`src/rtl/serial_subtractor_pkg.sv`:
```
// ----------------------------------------------------------------------------
// serial_subtractor_pkg
// Shared definitions for the bit-serial subtractor:
//   - default operand width
//   - FSM state encoding (legacy constants plus a typed enum built on them)
//   - bit-counter width helper
// ----------------------------------------------------------------------------
package serial_subtractor_pkg;

    localparam int DEFAULT_WIDTH = 8;

    // Raw encodings kept as plain constants so older code that compares
    // against literal state codes keeps working.
    localparam logic [0:0] S_IDLE = 1'b0;
    localparam logic [0:0] S_RUN  = 1'b1;

    typedef enum logic [0:0] {
        ST_IDLE = S_IDLE,
        ST_RUN  = S_RUN
    } state_e;

    // Counter must be able to hold WIDTH (it increments once past the last
    // bit), hence clog2(WIDTH+1). Guard against a degenerate width.
    function automatic int cnt_width(input int w);
        return (w < 1) ? 1 : $clog2(w + 1);
    endfunction

endpackage

```
`src/rtl/serial_subtractor_full_sub.sv`:
```
// ----------------------------------------------------------------------------
// full_sub
// 1-bit full subtractor computing x - y - bin, built from gate primitives.
// Ports:
//   x    in  minuend bit
//   y    in  subtrahend bit
//   bin  in  borrow in
//   d    out difference bit  = x ^ y ^ bin
//   bout out borrow out      = (~x & y) | (~(x ^ y) & bin)
// ----------------------------------------------------------------------------
module full_sub (
    input  wire x,
    input  wire y,
    input  wire bin,
    output wire d,
    output wire bout
);

    wire x_xor_y;
    wire x_n;
    wire xy_n;
    wire gen_b;   // borrow generated by this bit (x=0, y=1)
    wire prop_b;  // incoming borrow passed through (x == y)

    xor u_x0 (x_xor_y, x, y);
    xor u_x1 (d, x_xor_y, bin);

    not u_n0 (x_n, x);
    and u_a0 (gen_b, x_n, y);

    not u_n1 (xy_n, x_xor_y);
    and u_a1 (prop_b, xy_n, bin);

    or  u_o0 (bout, gen_b, prop_b);

endmodule

```
`src/rtl/serial_subtractor.sv`:
```
// ----------------------------------------------------------------------------
// serial_subtractor
// Bit-serial two's-complement subtractor: diff = a - b, LSB first, one bit
// per clock, using a single full_sub cell.
// Parameters:
//   WIDTH       operand/result width (1..32)
// Ports:
//   clk         in   rising-edge clock
//   rst_n       in   asynchronous active-low reset
//   start       in   request, only honoured while idle
//   a, b        in   operands, captured on an accepted start
//   busy        out  operation in progress
//   done        out  one-cycle pulse, results valid
//   diff        out  a - b mod 2^WIDTH, held until the next accepted start
//   borrow_out  out  unsigned borrow (a < b)
//   overflow    out  signed overflow of a - b
// ----------------------------------------------------------------------------
module serial_subtractor
    import serial_subtractor_pkg::*;
#(
    parameter int WIDTH = DEFAULT_WIDTH
) (
    input  logic             clk,
    input  logic             rst_n,
    input  logic             start,
    input  logic [WIDTH-1:0] a,
    input  logic [WIDTH-1:0] b,
    output logic             busy,
    output logic             done,
    output logic [WIDTH-1:0] diff,
    output logic             borrow_out,
    output logic             overflow
);

    localparam int CW = cnt_width(WIDTH);

    // ------------------------------------------------------------------
    // State
    // ------------------------------------------------------------------
    state_e           state_q, state_d;
    logic [WIDTH-1:0] sa_q, sa_d;
    logic [WIDTH-1:0] sb_q, sb_d;
    logic [WIDTH-1:0] diff_q, diff_d;
    logic             bin_q, bin_d;
    logic [CW-1:0]    cnt_q, cnt_d;
    logic             amsb_q, amsb_d;
    logic             bmsb_q, bmsb_d;
    logic             done_q, done_d;
    logic             bo_q, bo_d;
    logic             ov_q, ov_d;

    // ------------------------------------------------------------------
    // Bit cell
    // ------------------------------------------------------------------
    wire d_bit;
    wire bout_bit;

    full_sub u_fs (
        .x    (sa_q[0]),
        .y    (sb_q[0]),
        .bin  (bin_q),
        .d    (d_bit),
        .bout (bout_bit)
    );

    // Result register shifts right with the new bit entering at the MSB, so
    // after WIDTH shifts bit 0 of the result sits at diff[0].
    logic [WIDTH-1:0] diff_shift;

    generate
        if (WIDTH == 1) begin : g_shift_w1
            assign diff_shift = d_bit;
        end else begin : g_shift_wn
            assign diff_shift = {d_bit, diff_q[WIDTH-1:1]};
        end
    endgenerate

    logic last_bit;
    assign last_bit = (cnt_q == CW'(WIDTH - 1));

    // ------------------------------------------------------------------
    // Next-state logic
    // ------------------------------------------------------------------
    always_comb begin
        state_d = state_q;
        sa_d    = sa_q;
        sb_d    = sb_q;
        diff_d  = diff_q;
        bin_d   = bin_q;
        cnt_d   = cnt_q;
        amsb_d  = amsb_q;
        bmsb_d  = bmsb_q;
        bo_d    = bo_q;
        ov_d    = ov_q;
        done_d  = 1'b0;       // done is a single-cycle pulse

        case (state_q)
            ST_IDLE: begin
                if (start) begin
                    state_d = ST_RUN;
                    sa_d    = a;
                    sb_d    = b;
                    bin_d   = 1'b0;
                    cnt_d   = '0;
                    // Operand sign bits are kept aside because sa/sb are
                    // shifted away by the time the overflow flag is formed.
                    amsb_d  = a[WIDTH-1];
                    bmsb_d  = b[WIDTH-1];
                end
            end

            ST_RUN: begin
                diff_d = diff_shift;
                sa_d   = sa_q >> 1;
                sb_d   = sb_q >> 1;
                bin_d  = bout_bit;
                cnt_d  = cnt_q + 1'b1;
                if (last_bit) begin
                    state_d = ST_IDLE;
                    done_d  = 1'b1;
                    bo_d    = bout_bit;
                    // Signed overflow: operands of differing sign and the
                    // result sign differs from the minuend.
                    ov_d    = (amsb_q != bmsb_q) && (d_bit != amsb_q);
                end
            end

            default: begin
                state_d = ST_IDLE;
            end
        endcase
    end

    // ------------------------------------------------------------------
    // Registers
    // ------------------------------------------------------------------
    always_ff @(posedge clk or negedge rst_n) begin
        if (!rst_n) begin
            state_q <= ST_IDLE;
            sa_q    <= '0;
            sb_q    <= '0;
            diff_q  <= '0;
            bin_q   <= 1'b0;
            cnt_q   <= '0;
            amsb_q  <= 1'b0;
            bmsb_q  <= 1'b0;
            done_q  <= 1'b0;
            bo_q    <= 1'b0;
            ov_q    <= 1'b0;
        end else begin
            state_q <= state_d;
            sa_q    <= sa_d;
            sb_q    <= sb_d;
            diff_q  <= diff_d;
            bin_q   <= bin_d;
            cnt_q   <= cnt_d;
            amsb_q  <= amsb_d;
            bmsb_q  <= bmsb_d;
            done_q  <= done_d;
            bo_q    <= bo_d;
            ov_q    <= ov_d;
        end
    end

    // ------------------------------------------------------------------
    // Outputs
    // ------------------------------------------------------------------
    assign busy       = (state_q == ST_RUN);
    assign done       = done_q;
    assign diff       = diff_q;
    assign borrow_out = bo_q;
    assign overflow   = ov_q;

    // ------------------------------------------------------------------
    // Internal consistency checks
    // ------------------------------------------------------------------
    a_done_idle : assert property (@(posedge clk) disable iff (!rst_n)
        done |-> !busy);

    a_cnt_range : assert property (@(posedge clk) disable iff (!rst_n)
        busy |-> (32'(cnt_q) < WIDTH));

endmodule

```
`config.mk`:
```
export PLATFORM = asap7
export DESIGN_NAME = serial_subtractor
export DESIGN_NICKNAME = d
export VERILOG_FILES = /design/src/rtl/serial_subtractor_pkg.sv /design/src/rtl/serial_subtractor_full_sub.sv /design/src/rtl/serial_subtractor.sv
export SDC_FILE = /design/constraint.sdc
export NUM_CORES = 1
export LEC_CHECK = 0
export BUFFER_PORTS_ARGS = -buffer_cell BUFx2_ASAP7_75t_R
export CAP_MARGIN = 10
export CELL_PAD_IN_SITES_DETAIL_PLACEMENT = 0
export CELL_PAD_IN_SITES_GLOBAL_PLACEMENT = 1
export CORE_AREA = 3 3 10 11.5
export CORNER = TC
export DETAILED_ROUTE_END_ITERATION = 12
export DIE_AREA = 0 0 13 14.5
export GPL_TIMING_DRIVEN = 0
export PLACE_DENSITY_LB_ADDON = 0.25
export SYNTH_ARGS = -nofsm -noshare
export SYNTH_HDL_FRONTEND = slang
export SYNTH_SLANG_ARGS = --single-unit
```
`constraint.sdc`:
```
# times in ps, capacitances in fF
create_clock -name clk -period 250 [get_ports clk]
set_input_delay 37.5 -clock clk [delete_from_list [all_inputs] [get_ports clk]]
set_output_delay 37.5 -clock clk [all_outputs]
set_load 1 [all_outputs]
```
* After elaboration in Yosys (flattened, before gate mapping) *
Cells that the tools add are included.

operators by class
  reduce and logical (&&, ||, !) cells = 3
  bitwise logic cells = 8
  multiplexer cells = 13
  add/subtract/negate cells = 1
  eq/ne operators = 4

operator list
  cell                                                             count
  8-bit one-hot mux with 2 select lines                            2
  8-bit 2-to-1 mux                                                 2
  4-bit one-hot mux with 2 select lines                            1
  1-bit 2-to-1 mux                                                 5
  4-bit by 1-bit adder with 4-bit output, second input constant    1
  4-bit by 3-bit == test with 1-bit output, second input constant  1
  4-bit 2-to-1 mux                                                 1
  1-bit one-hot mux with 2 select lines                            2
  2-bit AND reduction                                              2
  1-bit inverter                                                   3
  1-bit AND                                                        2
  1-bit inequality test                                            2
  2-bit inequality test, second input constant                     1
  1-bit bitwise XOR                                                2
  1-bit logical AND                                                1
  1-bit OR                                                         1

word-level totals
  output and inout port bits = 12
  register bits = 35
  logic and storage cells = 40
  input bits = 19

* Longest topological paths before layout *
Gate-level depths: netlist of the first run.

  word-level depth = 5
  depth in mapped cells = 5
  depth with buffers taken out = 4

* By module *
A second synthesis of the first run with hierarchy kept.

second synthesis, totals
  cells, all modules = 162
  area, all modules = 25.355 um^2

by module, submodules not included
  module             area an instance (um^2)  cells each  sequential area each (um^2)  times used
  serial_subtractor  25.005                   159         13.268                       1
  full_sub           0.350                    3           0.000                        1

* Worst setup path after synthesis of the first run *
OpenSTA, ideal clock, no wires.

  path kind = reg2reg
  from = register bin_q
  to = register ov_q (netlist: overflow)
  data arrival time = 200.5 ps
  data required time = 231.0 ps
  period minus slack after synthesis = 219.5 ps
  slack = 30.5 ps
  cell stages (with the launch flop) = 5
  path through = DFFASRHQNx1 > INVx1 > FAx1 > AND3x1 > OA31x2

on the way
  longest elaborated chain between the ends = 3

ends and longest elaborated chain
  element                 line                              text
  from (decl)             serial_subtractor.sv:44           logic bin_q, bin_d;
  from (signal assigned)  serial_subtractor.sv:155          bin_q <= bin_d;
  1-bit bitwise XOR       serial_subtractor_full_sub.sv:26  xor u_x1 (d, x_xor_y, bin);
  via d_bit               serial_subtractor.sv:55           wire d_bit;
  1-bit inequality test   serial_subtractor.sv:124          ov_d = (amsb_q != bmsb_q) && (d_bit != amsb_q);
  1-bit logical AND       serial_subtractor.sv:124
  to (signal assigned)    serial_subtractor.sv:161          ov_q <= ov_d;
  to (decl)               serial_subtractor.sv:50           logic ov_q, ov_d;

The timed path passes the listed nets, and every way through them passes these cells.
A chain may end at the register's enable or synchronous reset.

==> out/metrics.cfg, run 1 <==
[critical_path]
worst_setup_path_start_kind=register
reg2reg_slack_ps=12
cp.arrival_ps=275
reg2reg_depth=5
cp-endpoint=diff[5]$_DFFE_PN0P_
r2r_start=busy$_DFF_PN0_
crit_start=busy$_DFF_PN0_
path_class=register to register
worst-path-max-fanout=10
worst_ep_required_time_ps=287
crit_path_end_kind=register
r2r_end=diff[5]$_DFFE_PN0P_

[synth]
synthXorXnorAreaFrac_pct=0
synthAdderAreaFrac_pct=0.799
synth_compound_area_share_pct=23.2
synth_comb_area_leader=compound AO/OA/AOI/OAI gates
syn-cell-area_um2=25.5
ys_ff_latch=35
synth-simple-area-share_pct=16.8
ys_dominant_reg_cell=DFFASRHQNx1
synth-async-reset-ratio_pct=100
yosysWarnings=1
syn_inst=158
synthDistinctLibCells=28
synth-seq-area-share_pct=51.9
synth.avg_cell_area_um2=0.162

[sta]
fin_crit_sh_pct=95.1
setup_violations=0
worstMarginPinSlew_ps=159
finClkSkew_ps=6.26
timing.fmax_mhz=4200
grt_setup_unrepaired=false
period_needed_ps=238
setup_tns_ps=0
slew_headroom_pct=50.4
fin_ws_ps=12.2
hold_viol=0
maxSlewViolCount=0

[die]
core_um2=56.4
initial_core_util_pct=45.3
die-area_um2=189
die_y_um=14.5
rows=30
ios=31
die_x_um=13

[clock_tree]
cts_tree=done
clockBufferDepth=2
cts.htree.levels=2
clkTransAtPathRegs_ps=38
cts_root_buffer=BUFx2
clk_latency_ps=54
cts.sinks=35
cts_buffers=5

[routing]
vias=1625
wl_per_cell_um=1.68
drt_iter0_markers=71
ant_nets=0
wl_um=489
post_drt_via_cell_ratio=5.58
drt_first_pass_iters=4
drc=0

[hold_path]
worstHoldPathType=input pin to asynchronous set/reset pin

[placement]
post-place-ws_ps=8.07
placed_area_um2=30.9
gp_congestion=0.516
portBuffers=29
dp_hpwl_um=380

[status]
status=complete, no violations

[cells_and_area]
drive_gt1_share_pct=39.0
post-route-util_pct=56.4
finalInstanceArea_um2=31.8
syn2layout_area_growth_pct=24.7
antenna_cells=0
mostFrequentLayoutCells=BUFx2, DFFASRHQNx1, TIEHIx1
nets=250
final_common_cell=BUFx2

[grt]
grt_max_degree=36
grt_pass1_vias=1580
grt_overflow=0
grt_pass1_wl_um=783
track_usage_pct=3.27

[pwr]
p_leak_nw=19.9
max-vdd-ir-drop_uv=4680
p_per_area_mw_per_mm2=26500

[run]
maxCapViolations=0

-- Yosys cell counts, drive strengths merged, types with 9 or more instances --
master / count / area share, %
BUF: 10 / 3.6
INV: 19 / 3.5
AOI21: 13 / 5.9
OA211: 14 / 6.4
NAND2: 26 / 8.9
DFFASRHQN: 35 / 52
OA21: 9 / 3.6
-- flip-flops by register name, indices dropped and copies added (netlist names) --
name        flops
diff            8
sa_q            8
sb_q            8
cnt_q           4
amsb_q          1
bin_q           1
bmsb_q          1
borrow_out      1
busy            1
done            1
overflow        1
-- where the power goes --
| part | leakage [nW] | internal (mW) | switching, mW |
|---|---|---|---|
| clock network | 0.853 | 0.0413 | 0.0599 |
| logic | 13.0 | 0.211 | 0.196 |
| registers | 6.08 | 0.278 | 0.0572 |
| total | 19.9 | 0.530 | 0.313 |
-- final cells by class --
cell class                      count  area [um^2]
Buffer                              9        0.831
Clock buffer                        6        0.569
Clock inverter                      2        0.175
Fill cell                         313         24.6
Inverter                           19        0.948
Multi-Input combinational cell     93         10.4
Sequential cell                    35         13.3
Tap cell                           60         1.75
Tie cell                           35         1.53
Timing Repair Buffer               32         2.36
-- routing by layer --
metal  track usage, %  up-vias  routed length (um)
M1                  -      629                   -
M2               6.61      906                 172
M3               5.65       70                 218
M4               2.22       20                  63
M5               1.72        0                  34
M6                  0        0                   0
M7                  0        -                   0
-- logic make-up (layout without fill, tap and decap cells) --
kind of cell	after synthesis	count (layout)
AND/OR/NAND/NOR	45	45
AO/OA/AOI/OAI	47	47
flip-flops	35	35
adder cells (fa/ha/maj)	1	1
other	1	35
buffers and inverters	29	68
-- worst max-delay path: stages (launching register included) --
cell and delay (ps):
DFFASRHQNx1 77, BUFx3 30, BUFx2 30, BUFx2 41, NAND2x1 18, OA21x2 23
-- what timing repair did --
action	CTS	global route
setup buffers	1	1
endpoints found under the setup margin	1	2
gates resized for setup	2	1
endpoints found under the hold margin	1	0
pin swaps	0	1
hold buffers	1	0
-- how the worst min path moves through the flow --
stage          depth (start not counted)                start  slack [ps]             endpoint
3_3_place_gp                           1  sa_q[2]$_DFFE_PN0P_          56  sa_q[1]$_DFFE_PN0P_
4_1_cts                                1                rst_n           7  diff[2]$_DFFE_PN0P_
2_1_floorplan                          0                rst_n          16   amsb_q$_DFFE_PN0P_
5_1_grt                                1                rst_n           3  diff[2]$_DFFE_PN0P_
3_5_place_dp                           1  sb_q[6]$_DFFE_PN0P_          56  sb_q[5]$_DFFE_PN0P_
6_report                               1                rst_n           2  diff[3]$_DFFE_PN0P_
-- metrics by stage --
step           instances  hold WS, ps  total power, mW
3_3_place_gp         281         55.5            0.737
2_1_floorplan        192         16.3            0.662
4_1_cts              290         6.66            0.841
3_5_place_dp         281         55.9            0.741
5_1_grt              291         2.99            0.881
6_report             291         1.84            0.843
(Power assumes the default switching activity.)
==> run 2: changes to the inputs <==
--- a/config.mk
+++ b/config.mk
@@ -11,6 +11,7 @@
 export CELL_PAD_IN_SITES_GLOBAL_PLACEMENT = 1
 export CORE_AREA = 3 3 10 11.5
 export CORNER = TC
+export CTS_BUF_LIST = BUFx8_ASAP7_75t_R BUFx16f_ASAP7_75t_R
 export DETAILED_ROUTE_END_ITERATION = 12
 export DIE_AREA = 0 0 13 14.5
 export GPL_TIMING_DRIVEN = 0
==> out/metrics.cfg, run 2 (synthesis gave the netlist of run 1 again) <==
[status]
status=complete, no violations

[die]
ios=31
initial_core_util_pct=45.3
rows=30
die_x_um=13
die_y_um=14.5
die-area_um2=189
core_um2=56.4

[critical_path]
worst_ep_required_time_ps=281
cp.arrival_ps=271
path_cells=INVx1, FAx1, AND3x1, OA31x2
crit_slowest_cell=FAx1
slowest_delay_ps=78
worst-path-max-fanout=3
crit_path_end_kind=register
critPathBufInv=1
worst_setup_path_start_kind=register
path_delay_family=adder cells
path_class=register to register
reg2reg_slack_ps=10

[cells_and_area]
mostFrequentLayoutCells=DFFASRHQNx1, TIEHIx1, BUFx2
nets=248
antenna_cells=0
drive_gt1_share_pct=38.4
syn2layout_area_growth_pct=25.4

[sta]
timing.fmax_mhz=4170
setup_violations=0
setup_tns_ps=0
finClkSkew_ps=2.46
maxSlewViolCount=0
hold_viol=0
timing.hold.ws_ps=13.2
fin_crit_sh_pct=95.9
slew_headroom_pct=50.2
worstMarginPinSlew_ps=159
period_needed_ps=240
grt_setup_unrepaired=false

[routing]
wl_per_cell_um=1.70
drc=0
wl_um=491
post_drt_via_cell_ratio=5.71
drt_iter0_markers=74
drt_first_pass_iters=4
wl_m3_um=224
route.m4.wl_um=66
ant_nets=0
wl_m2_um=169
vias=1650

[run]
maxCapViolations=0

[clock_tree]
clkTransAtPathRegs_ps=16
clk_latency_ps=48
cts_buffers=5
cts_root_buffer=BUFx8
clockBufferDepth=2
cts.htree.levels=2
cts_tree=done
cts.sinks=35

[placement]
gp_congestion=0.516
dp_hpwl_um=380
portBuffers=29

[grt]
track_usage_pct=3.26
grt_pass1_wl_um=784
grt_max_degree=36
grt_pass1_vias=1583
grt_overflow=0

[hold_path]
worstHoldPathType=input pin to asynchronous set/reset pin

[pwr]
max-vdd-ir-drop_uv=5250
p_switching_uw=313
power_uw=869
p_leak_nw=20.3
p_seq_share_pct=38.8
p_int_uw=555
clkPwrFrac_pct=15.6
combinationalPowerShare_pct=45.6
swShare_pct=36.1
p_per_area_mw_per_mm2=27100

[run 2: through the flow]
| step | instances | worst slack (ps) | area [um^2] | util [%] |
|---|---|---|---|---|
| after floorplan | 192 | 30.5 | 27.0 | - |
| after CTS | 289 | 5.66 | 32.0 | 56.8 |
| final | 289 | 10.2 | 32.0 | 56.8 |
| after global routing | 289 | 1.77 | 32.0 | 56.8 |
| after detailed placement | 281 | 8.07 | 30.9 | 54.8 |
| after global placement | 281 | 10.7 | 30.9 | 54.8 |
[run 2: final timing paths]
kind	startpoint	to	cells after the start
worst min register to register	sa_q[2]$_DFFE_PN0P_	sa_q[1]$_DFFE_PN0P_	1
min in group clk	a[7]	amsb_q$_DFFE_PN0P_	2
worst min-delay path	rst_n	diff[4]$_DFFE_PN0P_	1
max in group asynchronous	rst_n	busy$_DFF_PN0_	1
worst max-delay path	sb_q[0]$_DFFE_PN0P_	overflow$_DFFE_PN0P_	4
worst max register to register	sb_q[0]$_DFFE_PN0P_	overflow$_DFFE_PN0P_	4
[run 2: area by class of cell]
| class | instances | area, um^2 |
|---|---|---|
| Tie cell | 35 | 1.53 |
| Timing Repair Buffer | 30 | 2.20 |
| Clock buffer | 5 | 0.875 |
| Fill cell | 321 | 24.4 |
| Buffer | 9 | 0.831 |
| Clock inverter | 3 | 0.233 |
| Sequential cell | 35 | 13.3 |
| Multi-Input combinational cell | 93 | 10.4 |
| Inverter | 19 | 0.933 |
| Tap cell | 60 | 1.75 |
[run 2: power groups by stage]
stage / logic (mW) / registers (mW) / clock network (mW)
final: 0.396 / 0.337 / 0.136
after global routing: 0.421 / 0.343 / 0.144
after CTS: 0.402 / 0.337 / 0.139
after detailed placement: 0.399 / 0.342 / 0
after global placement: 0.396 / 0.341 / 0
after floorplan: 0.328 / 0.334 / 0
[run 2: metal layers]
layer / track usage [%] / vias up / part of all wire [%]
M1: - / 625 / -
M2: 6.68 / 919 / 34
M3: 5.70 / 85 / 46
M4: 2.22 / 21 / 13
M5: 1.55 / 0 / 6.3
M6: 0 / 0 / 0
M7: 0 / - / 0
[run 2: worst reg2reg max path: cells and delay by family, from the launching register on]
kind	cells	stage delay [ps]
AOI/OAI and AO/OA	1	27
adders and majority gates	1	79
buffers and inverters	1	20
DFF	1	62
and+or+nand+nor	1	36
[run 2: what timing repair did]
action                                  CTS  global route
endpoints found under the setup margin    1             0
setup buffers                             1             0
resized for setup                         2             0
hold buffers                              0             0
==> run 3: changes to the inputs <==
--- a/config.mk
+++ b/config.mk
@@ -5,15 +5,15 @@
 export SDC_FILE = /design/constraint.sdc
 export NUM_CORES = 1
 export LEC_CHECK = 0
-export BUFFER_PORTS_ARGS = -buffer_cell BUFx2_ASAP7_75t_R
+export BUFFER_PORTS_ARGS = -buffer_cell BUFx4_ASAP7_75t_R
 export CAP_MARGIN = 10
 export CELL_PAD_IN_SITES_DETAIL_PLACEMENT = 0
 export CELL_PAD_IN_SITES_GLOBAL_PLACEMENT = 1
-export CORE_AREA = 3 3 10 11.5
+export CORE_AREA = 3 3 9.7 11.2
 export CORNER = TC
 export CTS_BUF_LIST = BUFx8_ASAP7_75t_R BUFx16f_ASAP7_75t_R
 export DETAILED_ROUTE_END_ITERATION = 12
-export DIE_AREA = 0 0 13 14.5
+export DIE_AREA = 0 0 12.7 14.2
 export GPL_TIMING_DRIVEN = 0
 export PLACE_DENSITY_LB_ADDON = 0.25
 export SYNTH_ARGS = -nofsm -noshare
==> constraint.sdc (replaced) <==
# times in ps, capacitances in fF
create_clock -name clk -period 290 [get_ports clk]
set_input_delay 43.5 -clock clk [delete_from_list [all_inputs] [get_ports clk]]
set_output_delay 43.5 -clock clk [all_outputs]
set_load 1 [all_outputs]
==> out/metrics.cfg, run 3 (synthesis gave the netlist of run 1 again) <==
[status]
status=complete, no violations

[hold_path]
worstHoldPathType=input pin to asynchronous set/reset pin

[grt]
grt_overflow=0
grt_pass1_wl_um=803
grt_max_degree=36
track_usage_pct=3.48
grt_pass1_vias=1582

[routing]
drc=0
post_drt_via_cell_ratio=5.89
ant_nets=0
drt_first_pass_iters=4
wl_um=505
vias=1690
wl_per_cell_um=1.76
drt_iter0_markers=51

[pwr]
max-vdd-ir-drop_uv=4660
swShare_pct=35.2
p_int_uw=493
clkPwrFrac_pct=14.6
p_seq_share_pct=38.3
combinationalPowerShare_pct=47.0
power_uw=761
p_leak_nw=21.7
p_per_area_mw_per_mm2=23200
p_switching_uw=268

[clock_tree]
clkTransAtPathRegs_ps=15
cts_tree=done
clockBufferDepth=2
cts_buffers=5
cts.htree.levels=2
cts_setup_buffers=0
clk_latency_ps=47
cts_root_buffer=BUFx8
cts.sinks=35

[cells_and_area]
drive_gt1_share_pct=38.4
mostFrequentLayoutCells=DFFASRHQNx1, TIEHIx1, BUFx4
num-fill-cells=311
antenna_cells=0
register_area_um2=13.3
multiInputGateArea_um2=10.4
syn2layout_area_growth_pct=28.2
nets=248

[critical_path]
crit_path_end_kind=output port
worst_ep_required_time_ps=247
worst_setup_path_start_kind=register
worst-path-max-fanout=10
path_class=register to output port
cp.arrival_ps=237

[die]
core_um2=52.0
die_y_um=14.2
ios=31
die-area_um2=180
die_x_um=12.7
rows=29
initial_core_util_pct=49.1

[run]
maxCapViolations=0

[sta]
finClkSkew_ps=1.83
period_needed_ps=280
setup_tns_ps=0
timing.fmax_mhz=3570
maxSlewViolCount=0
fin_crit_sh_pct=96.6
worstMarginPinSlew_ps=90.7
setup_violations=0
slew_headroom_pct=71.6
hold_viol=0
grt_setup_unrepaired=false

[placement]
portBuffers=29
gp_congestion=0.506
dp_hpwl_um=396

[run 3: final cells by class]
type / instances / area share (%)
flip-flops and latches: 35 / 40.5
well taps: 58 / 5.16
plain buffers: 10 / 2.80
inverters: 19 / 2.80
clock inverters: 3 / 0.534
tie cells: 35 / 4.67
repair buffers: 29 / 9.04
clock buffers: 5 / 2.67
multi-input cells: 93 / 31.8
[run 3: path summary, 6_finish.rpt]
path	startpoint	end	slack, ps	cells after the start
setup / recovery	busy$_DFF_PN0_	busy	10	3
hold / removal	rst_n	diff[5]$_DFFE_PN0P_	8	1
min in group clk	a[7]	amsb_q$_DFFE_PN0P_	28	2
hold reg to reg	sb_q[6]$_DFFE_PN0P_	sb_q[5]$_DFFE_PN0P_	56	1
max in group asynchronous	rst_n	sa_q[0]$_DFFE_PN0P_	254	1
setup reg to reg	sb_q[0]$_DFFE_PN0P_	overflow$_DFFE_PN0P_	52	4
[run 3: metal layers]
layer	routed length [um]	global-route usage, %	vias up
M3	251	6.86	93
M7	0	0	-
M2	167	6.35	947
M4	61	2.50	23
M6	0	0	0
M1	-	-	625
M5	24	1.33	2
[run 3: stage by stage]
step | cell area (um^2) | hold WS (ps) | std cells | worst slack, ps | util [%]
3_5_place_dp | 31.7 | 57.4 | 279 | 39.5 | 60.9
4_1_cts | 32.7 | 11.7 | 287 | 10.4 | 63.0
3_3_place_gp | 31.7 | 56.1 | 279 | 38.9 | 60.9
5_1_grt | 32.7 | 10.9 | 287 | 2.15 | 63.0
6_report | 32.7 | 7.93 | 287 | 9.74 | 63.0
2_1_floorplan | 27.0 | 22.3 | 192 | 70.5 | -
[run 3: critical path, cell delays in order, from the launching register on]
cell and delay, ps:
DFFASRHQNx1 75, INVx2 39, BUFx3 42, BUFx4 33
[run 3: timing repair]
| action | CTS | global route |
|---|---|---|
| resized for setup | 1 | 0 |
| hold buffers | 0 | 0 |
| endpoints found under the setup margin | 1 | 0 |
[run 3: power by group through the flow]
stage / combinational, mW / clock, mW / sequential [mW]
finish: 0.358 / 0.112 / 0.292
global route: 0.379 / 0.117 / 0.296
global placement: 0.357 / 0 / 0.293
floorplan: 0.283 / 0 / 0.288
CTS: 0.364 / 0.113 / 0.292
detailed placement: 0.362 / 0 / 0.295
